$ cat src/rtl/wallace_mac.sv
// Wallace-tree 8x8 multiply-accumulate over in_last-delimited frames with a valid/ready result port.
// Optional macro WALLACE_MAC_SAT_EN: saturate the accumulator on carry-out instead of wrapping.

module wallace (
    input  logic [7:0]  a,
    input  logic [7:0]  b,
    output logic [15:0] out
);
    // Word-level 3:2 compressor; the dropped top carry is beyond the 16-bit product range.
    function automatic logic [31:0] csa(input logic [15:0] x, input logic [15:0] y,
                                        input logic [15:0] z);
        logic [15:0] s;
        logic [15:0] c;
        s = x ^ y ^ z;
        c = ((x & y) | (x & z) | (y & z)) << 1;
        return {c, s};
    endfunction

    logic [15:0] w_pp [8];
    logic [15:0] w_s1a, w_c1a, w_s1b, w_c1b;
    logic [15:0] w_s2a, w_c2a, w_s2b, w_c2b;
    logic [15:0] w_s3, w_c3, w_s4, w_c4;

    always_comb begin
        for (int unsigned i = 0; i < 8; i++) begin
            w_pp[i] = b[i] ? (16'(a) << i) : '0;
        end
        {w_c1a, w_s1a} = csa(w_pp[0], w_pp[1], w_pp[2]);
        {w_c1b, w_s1b} = csa(w_pp[3], w_pp[4], w_pp[5]);
        {w_c2a, w_s2a} = csa(w_s1a, w_c1a, w_s1b);
        {w_c2b, w_s2b} = csa(w_c1b, w_pp[6], w_pp[7]);
        {w_c3, w_s3}   = csa(w_s2a, w_c2a, w_s2b);
        {w_c4, w_s4}   = csa(w_s3, w_c3, w_c2b);
        out            = w_s4 + w_c4;
    end
endmodule

module wallace_mac #(
    parameter int ACC_W = 24,
    parameter int CNT_W = 8
) (
    input  logic             clk,
    input  logic             rst,
    input  logic             in_valid,
    output logic             in_ready,
    input  logic [7:0]       a,
    input  logic [7:0]       b,
    input  logic             in_last,
    output logic             out_valid,
    input  logic             out_ready,
    output logic [ACC_W-1:0] acc_out,
    output logic [CNT_W-1:0] term_cnt,
    output logic             ovf
);
    typedef enum logic [1:0] {ACCUM, DRAIN, HOLD} state_t;

    state_t           r_state, w_state_next;
    logic             w_accept;
    logic [7:0]       r_a, r_b;
    logic             r_v1, r_last1, r_v2, r_last2;
    logic [15:0]      w_prod, r_prod;
    logic [ACC_W:0]   w_sum;
    logic [ACC_W-1:0] r_acc, w_acc_next, r_acc_out;
    logic [CNT_W-1:0] r_cnt, w_cnt_next, r_cnt_out;
    logic             r_ovf, w_ovf_next, r_ovf_out;

    wallace u_mul (.a(r_a), .b(r_b), .out(w_prod));

    assign w_accept = in_valid && in_ready;
    assign acc_out  = r_acc_out;
    assign term_cnt = r_cnt_out;
    assign ovf      = r_ovf_out;

    always_ff @(posedge clk) begin
        if (rst) r_state <= ACCUM;
        else     r_state <= w_state_next;
    end

    always_comb begin
        w_state_next = r_state;
        case (r_state)
            ACCUM:   if (w_accept && in_last) w_state_next = DRAIN;
            DRAIN:   if (r_v2 && r_last2)     w_state_next = HOLD;
            HOLD:    if (out_ready)           w_state_next = ACCUM;
            default:                          w_state_next = ACCUM;
        endcase
    end

    always_comb begin
        in_ready  = (r_state == ACCUM) && !rst;
        out_valid = (r_state == HOLD);
    end

    always_comb begin
        w_sum      = {1'b0, r_acc} + {{(ACC_W-15){1'b0}}, r_prod};
        w_ovf_next = r_ovf | w_sum[ACC_W];
`ifdef WALLACE_MAC_SAT_EN
        w_acc_next = w_ovf_next ? '1 : w_sum[ACC_W-1:0];
`else
        w_acc_next = w_sum[ACC_W-1:0];
`endif
        w_cnt_next = (&r_cnt) ? r_cnt : r_cnt + {{(CNT_W-1){1'b0}}, 1'b1};
    end

    always_ff @(posedge clk) begin
        if (rst) begin
            r_a       <= '0;
            r_b       <= '0;
            r_v1      <= 1'b0;
            r_last1   <= 1'b0;
            r_prod    <= '0;
            r_v2      <= 1'b0;
            r_last2   <= 1'b0;
            r_acc     <= '0;
            r_cnt     <= '0;
            r_ovf     <= 1'b0;
            r_acc_out <= '0;
            r_cnt_out <= '0;
            r_ovf_out <= 1'b0;
        end else begin
            r_v1    <= w_accept;
            r_last1 <= w_accept && in_last;
            if (w_accept) begin
                r_a <= a;
                r_b <= b;
            end
            r_prod  <= w_prod;
            r_v2    <= r_v1;
            r_last2 <= r_last1;
            if (r_v2) begin
                if (r_last2) begin
                    r_acc_out <= w_acc_next;
                    r_cnt_out <= w_cnt_next;
                    r_ovf_out <= w_ovf_next;
                    r_acc     <= '0;
                    r_cnt     <= '0;
                    r_ovf     <= 1'b0;
                end else begin
                    r_acc <= w_acc_next;
                    r_cnt <= w_cnt_next;
                    r_ovf <= w_ovf_next;
                end
            end
        end
    end
endmodule

$ cat config.mk
export PLATFORM = ihp-sg13g2
export DESIGN_NAME = wallace_mac
export DESIGN_NICKNAME = d
export VERILOG_FILES = /design/src/rtl/wallace_mac.sv
export SDC_FILE = /design/constraint.sdc
export NUM_CORES = 1
export LEC_CHECK = 0
export BUFFER_PORTS_ARGS = -buffer_cell sg13g2_buf_2
export CORE_ASPECT_RATIO = 1.25
export CORE_MARGIN = 18
export CORE_UTILIZATION = 59
export CTS_CLUSTER_DIAMETER = 120
export DETAILED_ROUTE_END_ITERATION = 10
export GPL_ROUTABILITY_DRIVEN = 0
export PLACE_DENSITY = 0.86
export SKIP_CTS_REPAIR_TIMING = 1
export SYNTH_ARGS = -nofsm -noshare
export SYNTH_HDL_FRONTEND = slang
export SYNTH_HIERARCHICAL = 1
export SYNTH_SLANG_ARGS = --single-unit
$ cat constraint.sdc
create_clock -name clk -period 2.9 [get_ports clk]
set_input_delay 0.435 -clock clk [delete_from_list [all_inputs] [get_ports clk]]
set_output_delay 0.435 -clock clk [all_outputs]
set_load 0.02 [all_outputs]
$ cat ihp-sg13g2_excerpts/config.mk
# Excerpt of ihp-sg13g2/config.mk
# The design's config.mk overrides what is set with ?=.
export DONT_USE_CELLS += \
sg13g2_lgcp_1 \
sg13g2_sighold \
sg13g2_slgcp_1 \
sg13g2_dfrbp_2
export IO_PLACER_V ?= Metal2
export IO_PLACER_H ?= Metal3
export MIN_ROUTING_LAYER    ?= Metal2
export MAX_ROUTING_LAYER    ?= Metal5
$ cat ihp-sg13g2_excerpts/tech.lef
# Excerpt of ihp-sg13g2/lef/sg13g2_tech.lef
LAYER Metal2
  TYPE ROUTING ;
  DIRECTION VERTICAL ;
  PITCH 0.48 ;
  WIDTH 0.20 ;
END Metal2
LAYER Metal3
  TYPE ROUTING ;
  DIRECTION HORIZONTAL ;
  PITCH 0.42 ;
  WIDTH 0.20 ;
END Metal3
LAYER Metal4
  TYPE ROUTING ;
  DIRECTION VERTICAL ;
  PITCH 0.48 ;
  WIDTH 0.20 ;
END Metal4
LAYER Metal5
  TYPE ROUTING ;
  DIRECTION HORIZONTAL ;
  PITCH 0.42 ;
  WIDTH 0.20 ;
END Metal5
# Excerpt of ihp-sg13g2/lef/sg13g2_stdcell.lef
SITE CoreSite
  CLASS CORE ;
  SIZE 0.48 BY 3.78 ;
END CoreSite
$ cat ihp-sg13g2_excerpts/setRC.tcl
# Excerpt of ihp-sg13g2/setRC.tcl
# kohm/um and pF/um, for estimates until the routed wires are extracted.
set_layer_rc -layer Metal2 -resistance 2.53519E-03 -capacitance 1.69121E-04
set_layer_rc -layer Metal3 -resistance 1.54329E-03 -capacitance 1.82832E-04
set_layer_rc -layer Metal4 -resistance 6.31424E-04 -capacitance 1.66454E-04
set_layer_rc -layer Metal5 -resistance 6.84051E-04 -capacitance 8.57431E-05
set_wire_rc -signal -resistance 2.07259E-03 -capacitance 1.73072E-04
set_wire_rc -clock -resistance 2.48603E-03 -capacitance 1.44812E-04
$ cat ihp-sg13g2_excerpts/cells.lib
/* An excerpt, not the whole library; the values are those that the flow read. Cells: for some kinds
   of gate, the type with the most instances after synthesis of the first run. Some cells of the
   worst setup path after layout of the first run are included. Some of that path's arcs have their
   delay table, with only the index points near the path's slews and loads. Where several tables fit
   an arc's edges, the slowest sets its delay; tables that set no delay on this path are left out.
   Everything else is left out. */
/* ihp-sg13g2/lib/sg13g2_stdcell_typ_1p20V_25C.lib */
library (sg13g2_stdcell_typ_1p20V_25C) {
  delay_model : table_lookup;
  capacitive_load_unit (1,pf);
  leakage_power_unit : "1pW";
  time_unit : "1ns";
  voltage_unit : "1V";
  nom_temperature : 25;
  nom_voltage : 1.2;
  operating_conditions (sg13g2_stdcell_typ_1p20V_25C) {
    process : 1;
    temperature : 25;
    voltage : 1.2;
  }
  lu_table_template (TIMING_DELAY_7x7ds1) {
    variable_1 : input_net_transition;
    variable_2 : total_output_net_capacitance;
  }
  cell (sg13g2_a21oi_1) {
    area : 9.072;
    cell_leakage_power : 114.477;
    pin (Y) {
      direction : "output";
      function : "!((A1*A2)+B1)";
    }
    pin (A1) {
      direction : "input";
      capacitance : 0.00301392;
      rise_capacitance : 0.00298592;
      fall_capacitance : 0.00304192;
    }
    pin (A2) {
      direction : "input";
      capacitance : 0.00304949;
      rise_capacitance : 0.00309582;
      fall_capacitance : 0.00300316;
    }
    pin (B1) {
      direction : "input";
      capacitance : 0.00287829;
      rise_capacitance : 0.0029488;
      fall_capacitance : 0.00280779;
    }
  }
  cell (sg13g2_a221oi_1) {
    area : 14.5152;
    pin (Y) {
      direction : "output";
      function : "!((A1*A2)+(B1*B2)+C1)";
      timing () {
        related_pin : "A2";
        timing_sense : negative_unate;
        timing_type : combinational;
        when : "(A1 * B1 * !B2 * !C1)";
        cell_rise (TIMING_DELAY_7x7ds1) {
          index_1 ("0.0186, 0.0966");
          index_2 ("0.001, 0.0234");
          values ( \
            "0.118621, 0.318279", \
            "0.148888, 0.349803" \
          );
        }
      }
    }
    pin (A1) {
      direction : "input";
      capacitance : 0.00296655;
      rise_capacitance : 0.00294125;
      fall_capacitance : 0.00299185;
    }
    pin (A2) {
      direction : "input";
      capacitance : 0.00300247;
      rise_capacitance : 0.00305076;
      fall_capacitance : 0.00295419;
    }
    pin (B1) {
      direction : "input";
      capacitance : 0.00292453;
      rise_capacitance : 0.00291621;
      fall_capacitance : 0.00293285;
    }
    pin (B2) {
      direction : "input";
      capacitance : 0.00302059;
      rise_capacitance : 0.00308525;
      fall_capacitance : 0.00295594;
    }
    pin (C1) {
      direction : "input";
      capacitance : 0.0028559;
      rise_capacitance : 0.00293337;
      fall_capacitance : 0.00277843;
    }
  }
  cell (sg13g2_buf_2) {
    area : 9.072;
    pin (X) {
      direction : "output";
      function : "A";
      timing () {
        related_pin : "A";
        timing_sense : positive_unate;
        timing_type : combinational;
        cell_rise (TIMING_DELAY_7x7ds1) {
          index_1 ("0.0186, 0.0966, 0.174, 0.3294");
          index_2 ("0.001, 0.0468");
          values ( \
            "0.0560683, 0.126202", \
            "0.0935084, 0.164723", \
            "0.117733, 0.190429", \
            "0.152792, 0.229717" \
          );
        }
      }
    }
    pin (A) {
      direction : "input";
      capacitance : 0.00261926;
      rise_capacitance : 0.002663;
      fall_capacitance : 0.00257552;
    }
  }
  cell (sg13g2_dfrbpq_1) {
    area : 48.9888;
    cell_leakage_power : 510.516;
    pin (Q) {
      direction : "output";
      function : "IQ";
      timing () {
        related_pin : "CLK";
        timing_sense : non_unate;
        timing_type : rising_edge;
        cell_rise (TIMING_DELAY_7x7ds1) {
          index_1 ("0.0186, 0.0966");
          index_2 ("0.0234, 0.039, 0.0648");
          values ( \
            "0.221556, 0.264872, 0.336742", \
            "0.259702, 0.303134, 0.374646" \
          );
        }
      }
    }
    pin (CLK) {
      direction : "input";
      capacitance : 0.00276968;
      rise_capacitance : 0.00296935;
      fall_capacitance : 0.00253673;
    }
    pin (D) {
      direction : "input";
      capacitance : 0.00141962;
      rise_capacitance : 0.00140953;
      fall_capacitance : 0.00142972;
    }
    pin (RESET_B) {
      direction : "input";
      capacitance : 0.00508666;
      rise_capacitance : 0.00509659;
      fall_capacitance : 0.00507838;
    }
    ff (IQ,IQN) {
      clear : "RESET_B'";
      clocked_on : "CLK";
      next_state : "D";
    }
  }
  cell (sg13g2_nand2_1) {
    area : 7.2576;
    cell_leakage_power : 81.2456;
    pin (Y) {
      direction : "output";
      function : "!(A*B)";
    }
    pin (A) {
      direction : "input";
      capacitance : 0.00288593;
      rise_capacitance : 0.00292764;
      fall_capacitance : 0.00284422;
    }
    pin (B) {
      direction : "input";
      capacitance : 0.00297812;
      rise_capacitance : 0.00309603;
      fall_capacitance : 0.0028602;
    }
  }
  cell (sg13g2_nand4_1) {
    area : 10.8864;
    pin (Y) {
      direction : "output";
      function : "!(A*B*C*D)";
      timing () {
        related_pin : "B";
        timing_sense : negative_unate;
        timing_type : combinational;
        cell_rise (TIMING_DELAY_7x7ds1) {
          index_1 ("0.0966, 0.174, 0.3294");
          index_2 ("0.001, 0.0234");
          values ( \
            "0.059887, 0.138172", \
            "0.0758231, 0.173476", \
            "0.0962333, 0.228698" \
          );
        }
      }
    }
    pin (A) {
      direction : "input";
      capacitance : 0.00287103;
      rise_capacitance : 0.00290247;
      fall_capacitance : 0.00283958;
    }
    pin (B) {
      direction : "input";
      capacitance : 0.00301034;
      rise_capacitance : 0.00310698;
      fall_capacitance : 0.00291369;
    }
    pin (C) {
      direction : "input";
      capacitance : 0.00302907;
      rise_capacitance : 0.00313842;
      fall_capacitance : 0.00291972;
    }
    pin (D) {
      direction : "input";
      capacitance : 0.00299934;
      rise_capacitance : 0.00312127;
      fall_capacitance : 0.00287742;
    }
  }
  cell (sg13g2_nor2_1) {
    area : 7.2576;
    cell_leakage_power : 82.9235;
    pin (Y) {
      direction : "output";
      function : "!(A+B)";
    }
    pin (A) {
      direction : "input";
      capacitance : 0.00304068;
      rise_capacitance : 0.00301218;
      fall_capacitance : 0.00306918;
    }
    pin (B) {
      direction : "input";
      capacitance : 0.00291906;
      rise_capacitance : 0.00299277;
      fall_capacitance : 0.00284534;
    }
  }
  cell (sg13g2_nor2b_1) {
    area : 9.072;
    pin (Y) {
      direction : "output";
      function : "!(A+!B_N)";
      timing () {
        related_pin : "B_N";
        timing_sense : positive_unate;
        timing_type : combinational;
        cell_rise (TIMING_DELAY_7x7ds1) {
          index_1 ("0.0186, 0.0966");
          index_2 ("0.001, 0.0234");
          values ( \
            "0.0718906, 0.203199", \
            "0.105429, 0.236985" \
          );
        }
      }
    }
    pin (A) {
      direction : "input";
      capacitance : 0.00292348;
      rise_capacitance : 0.00299738;
      fall_capacitance : 0.00284958;
    }
    pin (B_N) {
      direction : "input";
      capacitance : 0.00226593;
      rise_capacitance : 0.00229613;
      fall_capacitance : 0.00223574;
    }
  }
  cell (sg13g2_o21ai_1) {
    area : 9.072;
    cell_leakage_power : 126.64;
    pin (Y) {
      direction : "output";
      function : "!((A1+A2)*B1)";
      timing () {
        related_pin : "A1";
        timing_sense : negative_unate;
        timing_type : combinational;
        cell_fall (TIMING_DELAY_7x7ds1) {
          index_1 ("0.0966, 0.174");
          index_2 ("0.001, 0.0234, 0.039");
          values ( \
            "0.0732122, 0.176555, 0.241735", \
            "0.089886, 0.206298, 0.274053" \
          );
        }
      }
    }
    pin (A1) {
      direction : "input";
      capacitance : 0.00337155;
      rise_capacitance : 0.00346418;
      fall_capacitance : 0.00327892;
    }
    pin (A2) {
      direction : "input";
      capacitance : 0.0033406;
      rise_capacitance : 0.00352754;
      fall_capacitance : 0.00315366;
    }
    pin (B1) {
      direction : "input";
      capacitance : 0.00320963;
      rise_capacitance : 0.00329962;
      fall_capacitance : 0.00311964;
    }
  }
  cell (sg13g2_xnor2_1) {
    area : 14.5152;
    pin (Y) {
      direction : "output";
      function : "!(A^B)";
      timing () {
        related_pin : "A";
        timing_sense : positive_unate;
        timing_type : combinational;
        when : "B";
        cell_rise (TIMING_DELAY_7x7ds1) {
          index_1 ("0.0186, 0.0966, 0.174, 0.3294");
          index_2 ("0.001, 0.0234");
          values ( \
            "0.0729248, 0.140903", \
            "0.10391, 0.172873", \
            "0.125105, 0.195179", \
            "0.155739, 0.228027" \
          );
        }
      }
    }
    pin (A) {
      direction : "input";
      capacitance : 0.00562179;
      rise_capacitance : 0.00565498;
      fall_capacitance : 0.0055886;
    }
    pin (B) {
      direction : "input";
      capacitance : 0.00508831;
      rise_capacitance : 0.00510961;
      fall_capacitance : 0.00506701;
    }
  }
}
== Use of the excerpt's cells after synthesis of the first run ==
{| class="wikitable"
|+ Instances and area
! cell !! count !! area (µm²)
|-
| nand2_1 || 162 || 1175.7
|-
| o21ai_1 || 115 || 1043.3
|-
| dfrbpq_1 || 104 || 5094.8
|-
| a21oi_1 || 102 || 925.3
|-
| nor2_1 || 88 || 638.7
|-
| xnor2_1 || 82 || 1190.2
|-
| nor2b_1 || 41 || 372.0
|-
| a221oi_1 || 19 || 275.8
|-
| nand4_1 || 15 || 163.3
|-
| buf_2 || 12 || 108.9
|-
| types not in the excerpt (27) || 435 || 4968.2
|-
| total || 1175 || 15956.2
|}

== Worst setup path after layout of the first run, arc by arc ==
Loads are pin plus wire capacitance. Wire resistance can move a delay away from a plain table lookup.

* Path kind: flip-flop to flip-flop
* Launch clock arrival: 0.2924 ns

{| class="wikitable"
|+ Arcs
! cell !! arc !! edges !! input wire delay (ns) !! input slew (ns) !! load capacitance (pF) !! arc delay (ns) !! arrival at the output (ns)
|-
| dfrbpq_1 || CLK->Q || rise->rise || 0.0000 || 0.0301 || 0.0349 || 0.2587 || 0.5511
|-
| buf_2 || A->X || rise->rise || 0.0000 || 0.1466 || 0.0319 || 0.1575 || 0.7087
|-
| buf_2 || A->X || rise->rise || 0.0006 || 0.0766 || 0.0331 || 0.1333 || 0.8426
|-
| a22oi_1 || A2->Y || rise->fall || 0.0002 || 0.0774 || 0.0078 || 0.1017 || 0.9445
|-
| o21ai_1 || A1->Y || fall->rise || 0.0000 || 0.0860 || 0.0129 || 0.1762 || 1.1207
|-
| xnor2_1 || A->Y || rise->rise || 0.0002 || 0.1641 || 0.0063 || 0.1391 || 1.2600
|-
| xnor2_1 || B->Y || rise->rise || 0.0000 || 0.0925 || 0.0161 || 0.1687 || 1.4287
|-
| mux2_1 || S->X || rise->rise || 0.0002 || 0.1725 || 0.0034 || 0.1437 || 1.5726
|-
| nand2_1 || B->Y || rise->fall || 0.0000 || 0.0356 || 0.0108 || 0.0822 || 1.6548
|-
| or2_1 || A->X || fall->fall || 0.0001 || 0.0816 || 0.0081 || 0.1372 || 1.7921
|-
| a21o_1 || A1->X || fall->fall || 0.0001 || 0.0426 || 0.0128 || 0.1347 || 1.9268
|-
| a22oi_1 || A1->Y || fall->rise || 0.0002 || 0.0562 || 0.0113 || 0.1290 || 2.0560
|-
| o21ai_1 || A1->Y || rise->fall || 0.0001 || 0.1327 || 0.0047 || 0.0989 || 2.1550
|-
| a221oi_1 || A2->Y || fall->rise || 0.0000 || 0.0578 || 0.0089 || 0.2046 || 2.3596
|-
| buf_2 || A->X || rise->rise || 0.0002 || 0.1751 || 0.0394 || 0.1785 || 2.5383
|-
| nand4_1 || C->Y || rise->fall || 0.0008 || 0.0915 || 0.0055 || 0.1397 || 2.6788
|-
| nand4_1 || B->Y || fall->rise || 0.0000 || 0.1156 || 0.0030 || 0.0710 || 2.7499
|-
| nor2b_1 || B_N->Y || rise->rise || 0.0000 || 0.0500 || 0.0021 || 0.0919 || 2.8418
|}

* Arrival: 2.8418 ns
* Data required time: 3.0720 ns
* Slack: 0.2301 ns

==> metrics.txt, run 1 <==
Worst Skew 0.0168 ns; WP data arrival 2.84 ns; Top FF cell, synth dfrbpq_1; most frequent cells in the layout 161 x nand2_1, 115 x o21ai_1, 104 x dfrbpq_1, 104 x tiehi, 102 x a21oi_1; Setup TNS Final 0 ns; Antenna Nets Post-Route 0; max-fanout violation count 1; I/O pin total 56; antenna cells 0; Die H 220 um; total routed wirelength 27.6 mm; Crit Path Class reg2reg; Slew Viols, Final 0; clock buffer depth 2; worst hold start r_last1$_SDFF_PP0_; wire length per cell 20.6 um; Metal3 Wirelength 10.6 mm; Die Wd 183 um; Netlist cell types 37; H-tree depth 4; static leakage 668 nW; crit path from r_b[2]$_SDFFE_PP0P_; final hold slack 0.258 ns; Mapped Area 16000 um2; FF-to-FF Start r_b[2]$_SDFFE_PP0P_; Tmin final 2.67 ns; largest net degree at the start of global routing 17; Core Region 26600 um2; synthesis-to-finish area growth 7.79%; Metal2 Wirelength 15.6 mm; Initial Util 0.601; 1st-iter DRT viols 714; peak supply drop 7.77 mV; DRC 0; Req. time, crit path 3.07 ns; initial antenna violation count 0; flop2flop setup slack 0.23 ns; gr usage total 0.0926; Metal4 WL 1.45 mm; worst skew pair latency 0.31 ns; Nets 1353; Synth Instances 1175; drt via density 6.15; outcome complete, but fails checks; post-synthesis sequential area ratio 0.319; Yosys reg bits 104; final setup violation count 0; first-pass GRT wire length 45.4 mm; Clock transition at path regs 0.03 ns; Buffers on Ports 55; CTS buffer count 17; Slew @ Worst Pin 0.349 ns; row cnt 48; Initial DRT Pass Iterations 4; share of layout cells above drive strength 1 0.0725; Max-Cap Viols 0; vias in the first global route 7775; f_max 375 MHz; most common cell after layout, fill and taps aside nand2_1; TritonCTS clock tree built; Synth warnings 4; Filler cells 1394; GRT overflow 0; Avg Inst Size Synth 13.6 um2; fin cells 1338; placed insts 1309; failing checks fanout limit; final hold violations 0; final period utilization 0.921; Crit. End Element flip-flop; critical path startpoint category flip-flop; power per cell area 212 nW/um2; clock root cell buf_8; die area 40300 um2; via count 8232; top sig layer Metal5; clk sink count 104; Tap Count 0; critical path peak fanout 8; worst hold path class reg2reg; relative slew slack 0.861; dpl hpwl 21.3 mm
worst max-delay path: stages, from the launching register on:
cell and delay [ns]:
dfrbpq_1 0.26, buf_2 0.16, buf_2 0.13, a22oi_1 0.10
o21ai_1 0.18, xnor2_1 0.14, xnor2_1 0.17, mux2_1 0.14
nand2_1 0.08, or2_1 0.14, a21o_1 0.13, a22oi_1 0.13
o21ai_1 0.10, a221oi_1 0.20, buf_2 0.18, nand4_1 0.14
nand4_1 0.07, nor2b_1 0.09
final timing paths:
check                     endpoint  cells past startpoint
min             r_last2$_SDFF_PP0_                      1
max          r_prod[15]$_SDFF_PP0_                     17
max reg2reg  r_prod[15]$_SDFF_PP0_                     17
min reg2reg     r_last2$_SDFF_PP0_                      1
cell families (layout without fill, tap and decap cells):
kind of cell	count (synthesis)	count (layout)	share of synthesized area
simple gates	499	499	0.270
compound gates	303	303	0.190
buf+inv	140	200	0.102
xor+xnor	121	121	0.110
flops	104	104	0.319
mux	7	7	0.00819
other cells	1	104	0.000455
area by class of cell:
type | instances | area, um2 | area share
Clock buffer | 17 | 749 | 0.0436
Clock inverter | 8 | 43.5 | 0.00253
Inverter | 33 | 180 | 0.0104
Multi-Input combinational cell | 930 | 9240 | 0.537
Sequential cell | 104 | 5090 | 0.296
Tie cell | 104 | 755 | 0.0439
Timing Repair Buffer | 142 | 1140 | 0.0665
registers in the layout, indices dropped and copies added, names as in the netlist, 2 cells and up:
name	cells
r_acc	24
r_b	8
r_cnt	8
r_prod	16
term_cnt	8
r_state	2
r_a	8
acc_out	24
stage by stage:
stage	setup WS (ns)	cell area, um2	power, mW	utilization
2_1_floorplan	0.665	16700	2.37	-
3_3_place_gp	0.313	16400	2.38	0.616
3_5_place_dp	0.196	16400	2.39	0.616
4_1_cts	0.174	17200	3.66	0.646
5_1_grt	-0.0000380	17200	3.77	0.648
6_report	0.230	17200	3.65	0.648
power by group:
part / internal (mW) / total, mW / switching [mW]
registers: 1.99 / 2.03 / 0.0375
clock network: 0.834 / 1.27 / 0.431
logic: 0.139 / 0.351 / 0.212
total: 2.97 / 3.65 / 0.680
routing by layer:
metal,vias to the layer above,track usage
Metal1,4282,-
Metal2,3678,0.261
Metal3,270,0.124
Metal4,2,0.00235
Metal5,-,0
cells in the mapped netlist (5+ instances only):
library cell / count / area, um2
buf_2: 12 / 109
a22oi_1: 39 / 423
a21o_1: 23 / 292
o21ai_1: 115 / 1040
mux2_1: 5 / 90.7
nand3_1: 25 / 227
nor3_1: 24 / 218
and2_1: 40 / 363
and4_1: 10 / 145
nor2b_1: 41 / 372
buf_4: 5 / 72.6
a221oi_1: 19 / 276
or2_1: 18 / 163
nand2_1: 162 / 1180
dfrbpq_1: 104 / 5090
nand4_1: 15 / 163
buf_1: 62 / 450
nand3b_1: 8 / 102
a21oi_1: 102 / 925
nand2_2: 7 / 76.2
nor2_1: 88 / 639
and3_1: 7 / 88.9
inv_1: 33 / 180
xor2_1: 39 / 566
buf_8: 21 / 495
nor4_1: 10 / 109
or3_1: 12 / 152
nand2b_1: 26 / 236
buf_16: 7 / 318
xnor2_1: 82 / 1190
(Power assumes the default switching activity.)
==> run 2, diff against run 1 <==
Clock period 2.9 ns to 3.2 ns, I/O delays scaled along.
==> run 2 against run 1 <==
Net effect: register-to-register slack better by 0.27 ns; critical path depth stayed put; the flow still finishes with violations (fanout limit); critical path type unchanged; first-iteration DRC count is 29% lower; worst hold slack hardly changed; sequential share of layout area is 0.075 points higher; fmax is 1.1% lower; wire length is 0.24% lower; global-route usage is 0.10 points lower; final cell count is 0.30% lower; highest routed layer unchanged; utilization is 0.16 points lower; combinational power is 10% lower; die area stayed put.
==> metrics.txt, run 2 (synthesized netlist as in run 1, its figures left out) <==
DRC 0 (unchanged); worst skew pair latency 0.32 ns (about the same); Antenna Nets Post-Route 0 (unchanged); 1st-iter DRT viols 504 (-29%); row cnt 48 (unchanged); most common cell after layout, fill and taps aside nand2_1; static leakage 666 nW (-0.27%); Die Wd 183 um (unchanged); H-tree depth 4 (unchanged); vias in the first global route 7369 (-5.2%); max-fanout violation count 1 (unchanged); relative slew slack 0.846 (-0.0150); Core Region 26600 um2 (unchanged); Buf/Inv on CP 3 (unchanged); total routed wirelength 27.5 mm (-0.24%); Tap Count 0 (unchanged); Crit Path Class reg2reg; GRT overflow 0 (unchanged); gr usage total 0.0916 (-0.00105); Initial DRT Pass Iterations 5 (+1); peak supply drop 6.88 mV (-11%); dpl hpwl 21.5 mm (+0.96%); worst hold path class reg2reg; share of layout cells above drive strength 1 0.0675 (-0.00503); Clock transition at path regs 0.03 ns (about the same); via count 8125 (-1.3%); Worst path slowest cell dfrbpq_1; Slew Viols, Final 0 (unchanged); Buffers on Ports 55 (unchanged); largest net degree at the start of global routing 17 (unchanged); CTS buffer count 17 (unchanged); clock root cell buf_8; critical path peak fanout 8 (unchanged); most frequent CP cell xnor2_1; Initial Util 0.601 (unchanged); RSZ-0062 raised after global routing no; synthesis-to-finish area growth 7.52%; final setup violation count 0 (unchanged); drt via density 6.09 (-1.0%); Crit. End Element flip-flop; power per cell area 192 nW/um2 (-9.3%); final period utilization 0.843 (-0.0774); Worst Skew 0.0338 ns (+0.0169 ns); initial antenna violation count 0 (unchanged); CP Cell Sequence buf_1 > buf_1 > a22oi_1 > o21ai_1 > xnor2_1 > xnor2_1 > xnor2_1 > xor2_1 > xnor2_1 > nor2b_1 > a21o_1 > a21o_1 > a221oi_1 > buf_2 > nand4_1 > nand4_1 > nor2b_1; WP data arrival 2.86 ns (+0.02 ns); clk sink count 104 (unchanged); total power draw 3.30 mW (-9.5%); flop2flop setup slack 0.50 ns (+0.27 ns); TritonCTS clock tree built; fin cells 1334 (-0.30%); Setup TNS Final 0 ns (unchanged); failing checks fanout limit; Slew @ Worst Pin 0.386 ns (+0.0377 ns); crit-path max cell delay 0.25 ns (about the same); die area 40300 um2 (unchanged); Max-Cap Viols 0 (unchanged); f_max 371 MHz (-1.1%); most frequent cells in the layout 162 x nand2_1, 115 x o21ai_1, 104 x dfrbpq_1, 104 x tiehi, 102 x a21oi_1; first-pass GRT wire length 44.6 mm (-1.7%); outcome complete, but fails checks; Tmin final 2.70 ns (+0.0284 ns); clock buffer depth 2 (unchanged); delay-heaviest family, CP XOR/XNOR gates; Nets 1349 (-0.30%); Die H 220 um (unchanged); wire length per cell 20.6 um (about the same); I/O pin total 56 (unchanged); critical path startpoint category flip-flop; placed insts 1307 (-0.15%); final hold violations 0 (unchanged); antenna cells 0 (unchanged); Req. time, crit path 3.36 ns (+0.29 ns)
==> run 2: changes by cell type in the layout (fill, tap and decap cells not counted), sizes merged <==
| cell | change |
|---|---|
| buf | -4 |
==> run 2: area by class of cell <==
| type | count | area [um2] |
|---|---|---|
| clock buffer | 17 | 749 |
| clock inverter | 8 | 43.5 |
| fill | 1406 | 9410 |
| inverter | 33 | 180 |
| multi-input combinational | 930 | 9230 |
| sequential | 104 | 5090 |
| tie | 104 | 755 |
| timing repair buffer | 138 | 1100 |
==> run 2: layer usage <==
layer	track usage	up-vias	routed length, um
Metal5	0	-	19
Metal2	0.262	3604	15800
Metal3	0.119	250	10300
Metal1	-	4268	-
Metal4	0.00246	3	1390
==> run 2: worst paths after layout <==
kind	to	depth (start not counted)	startpoint
max	r_prod[15]$_SDFF_PP0_	17	r_a[5]$_SDFFE_PP0P_
min	r_last2$_SDFF_PP0_	1	r_last1$_SDFF_PP0_
max reg2reg	r_prod[15]$_SDFF_PP0_	17	r_a[5]$_SDFFE_PP0P_
min reg2reg	r_last2$_SDFF_PP0_	1	r_last1$_SDFF_PP0_
==> run 2: worst reg2reg max path, stage delays in order (launching register included) <==
cell and delay, ns:
dfrbpq_1 0.25, buf_1 0.13, buf_1 0.16, a22oi_1 0.11, o21ai_1 0.21, xnor2_1 0.15, xnor2_1 0.12, xnor2_1 0.15
xor2_1 0.15, xnor2_1 0.21, nor2b_1 0.07, a21o_1 0.12, a21o_1 0.11, a221oi_1 0.13, buf_2 0.16, nand4_1 0.14
nand4_1 0.08, nor2b_1 0.09
==> run 2: power breakdown <==
part,internal [mW],total (mW),switching [mW]
registers,1.81,1.84,0.0326
clock network,0.758,1.15,0.389
logic,0.123,0.315,0.192
==> run 2: metrics by stage <==
stage / util / cell area (um2) / hold WS, ns / setup slack [ns]
final: 0.646 / 17200 / 0.258 / 0.502
after global placement: 0.615 / 16300 / 0.247 / 0.456
after detailed placement: 0.615 / 16300 / 0.250 / 0.314
after CTS: 0.645 / 17100 / 0.259 / 0.295
after global routing: 0.646 / 17200 / 0.215 / 0.160
after floorplan: - / 16700 / 0.246 / 0.965
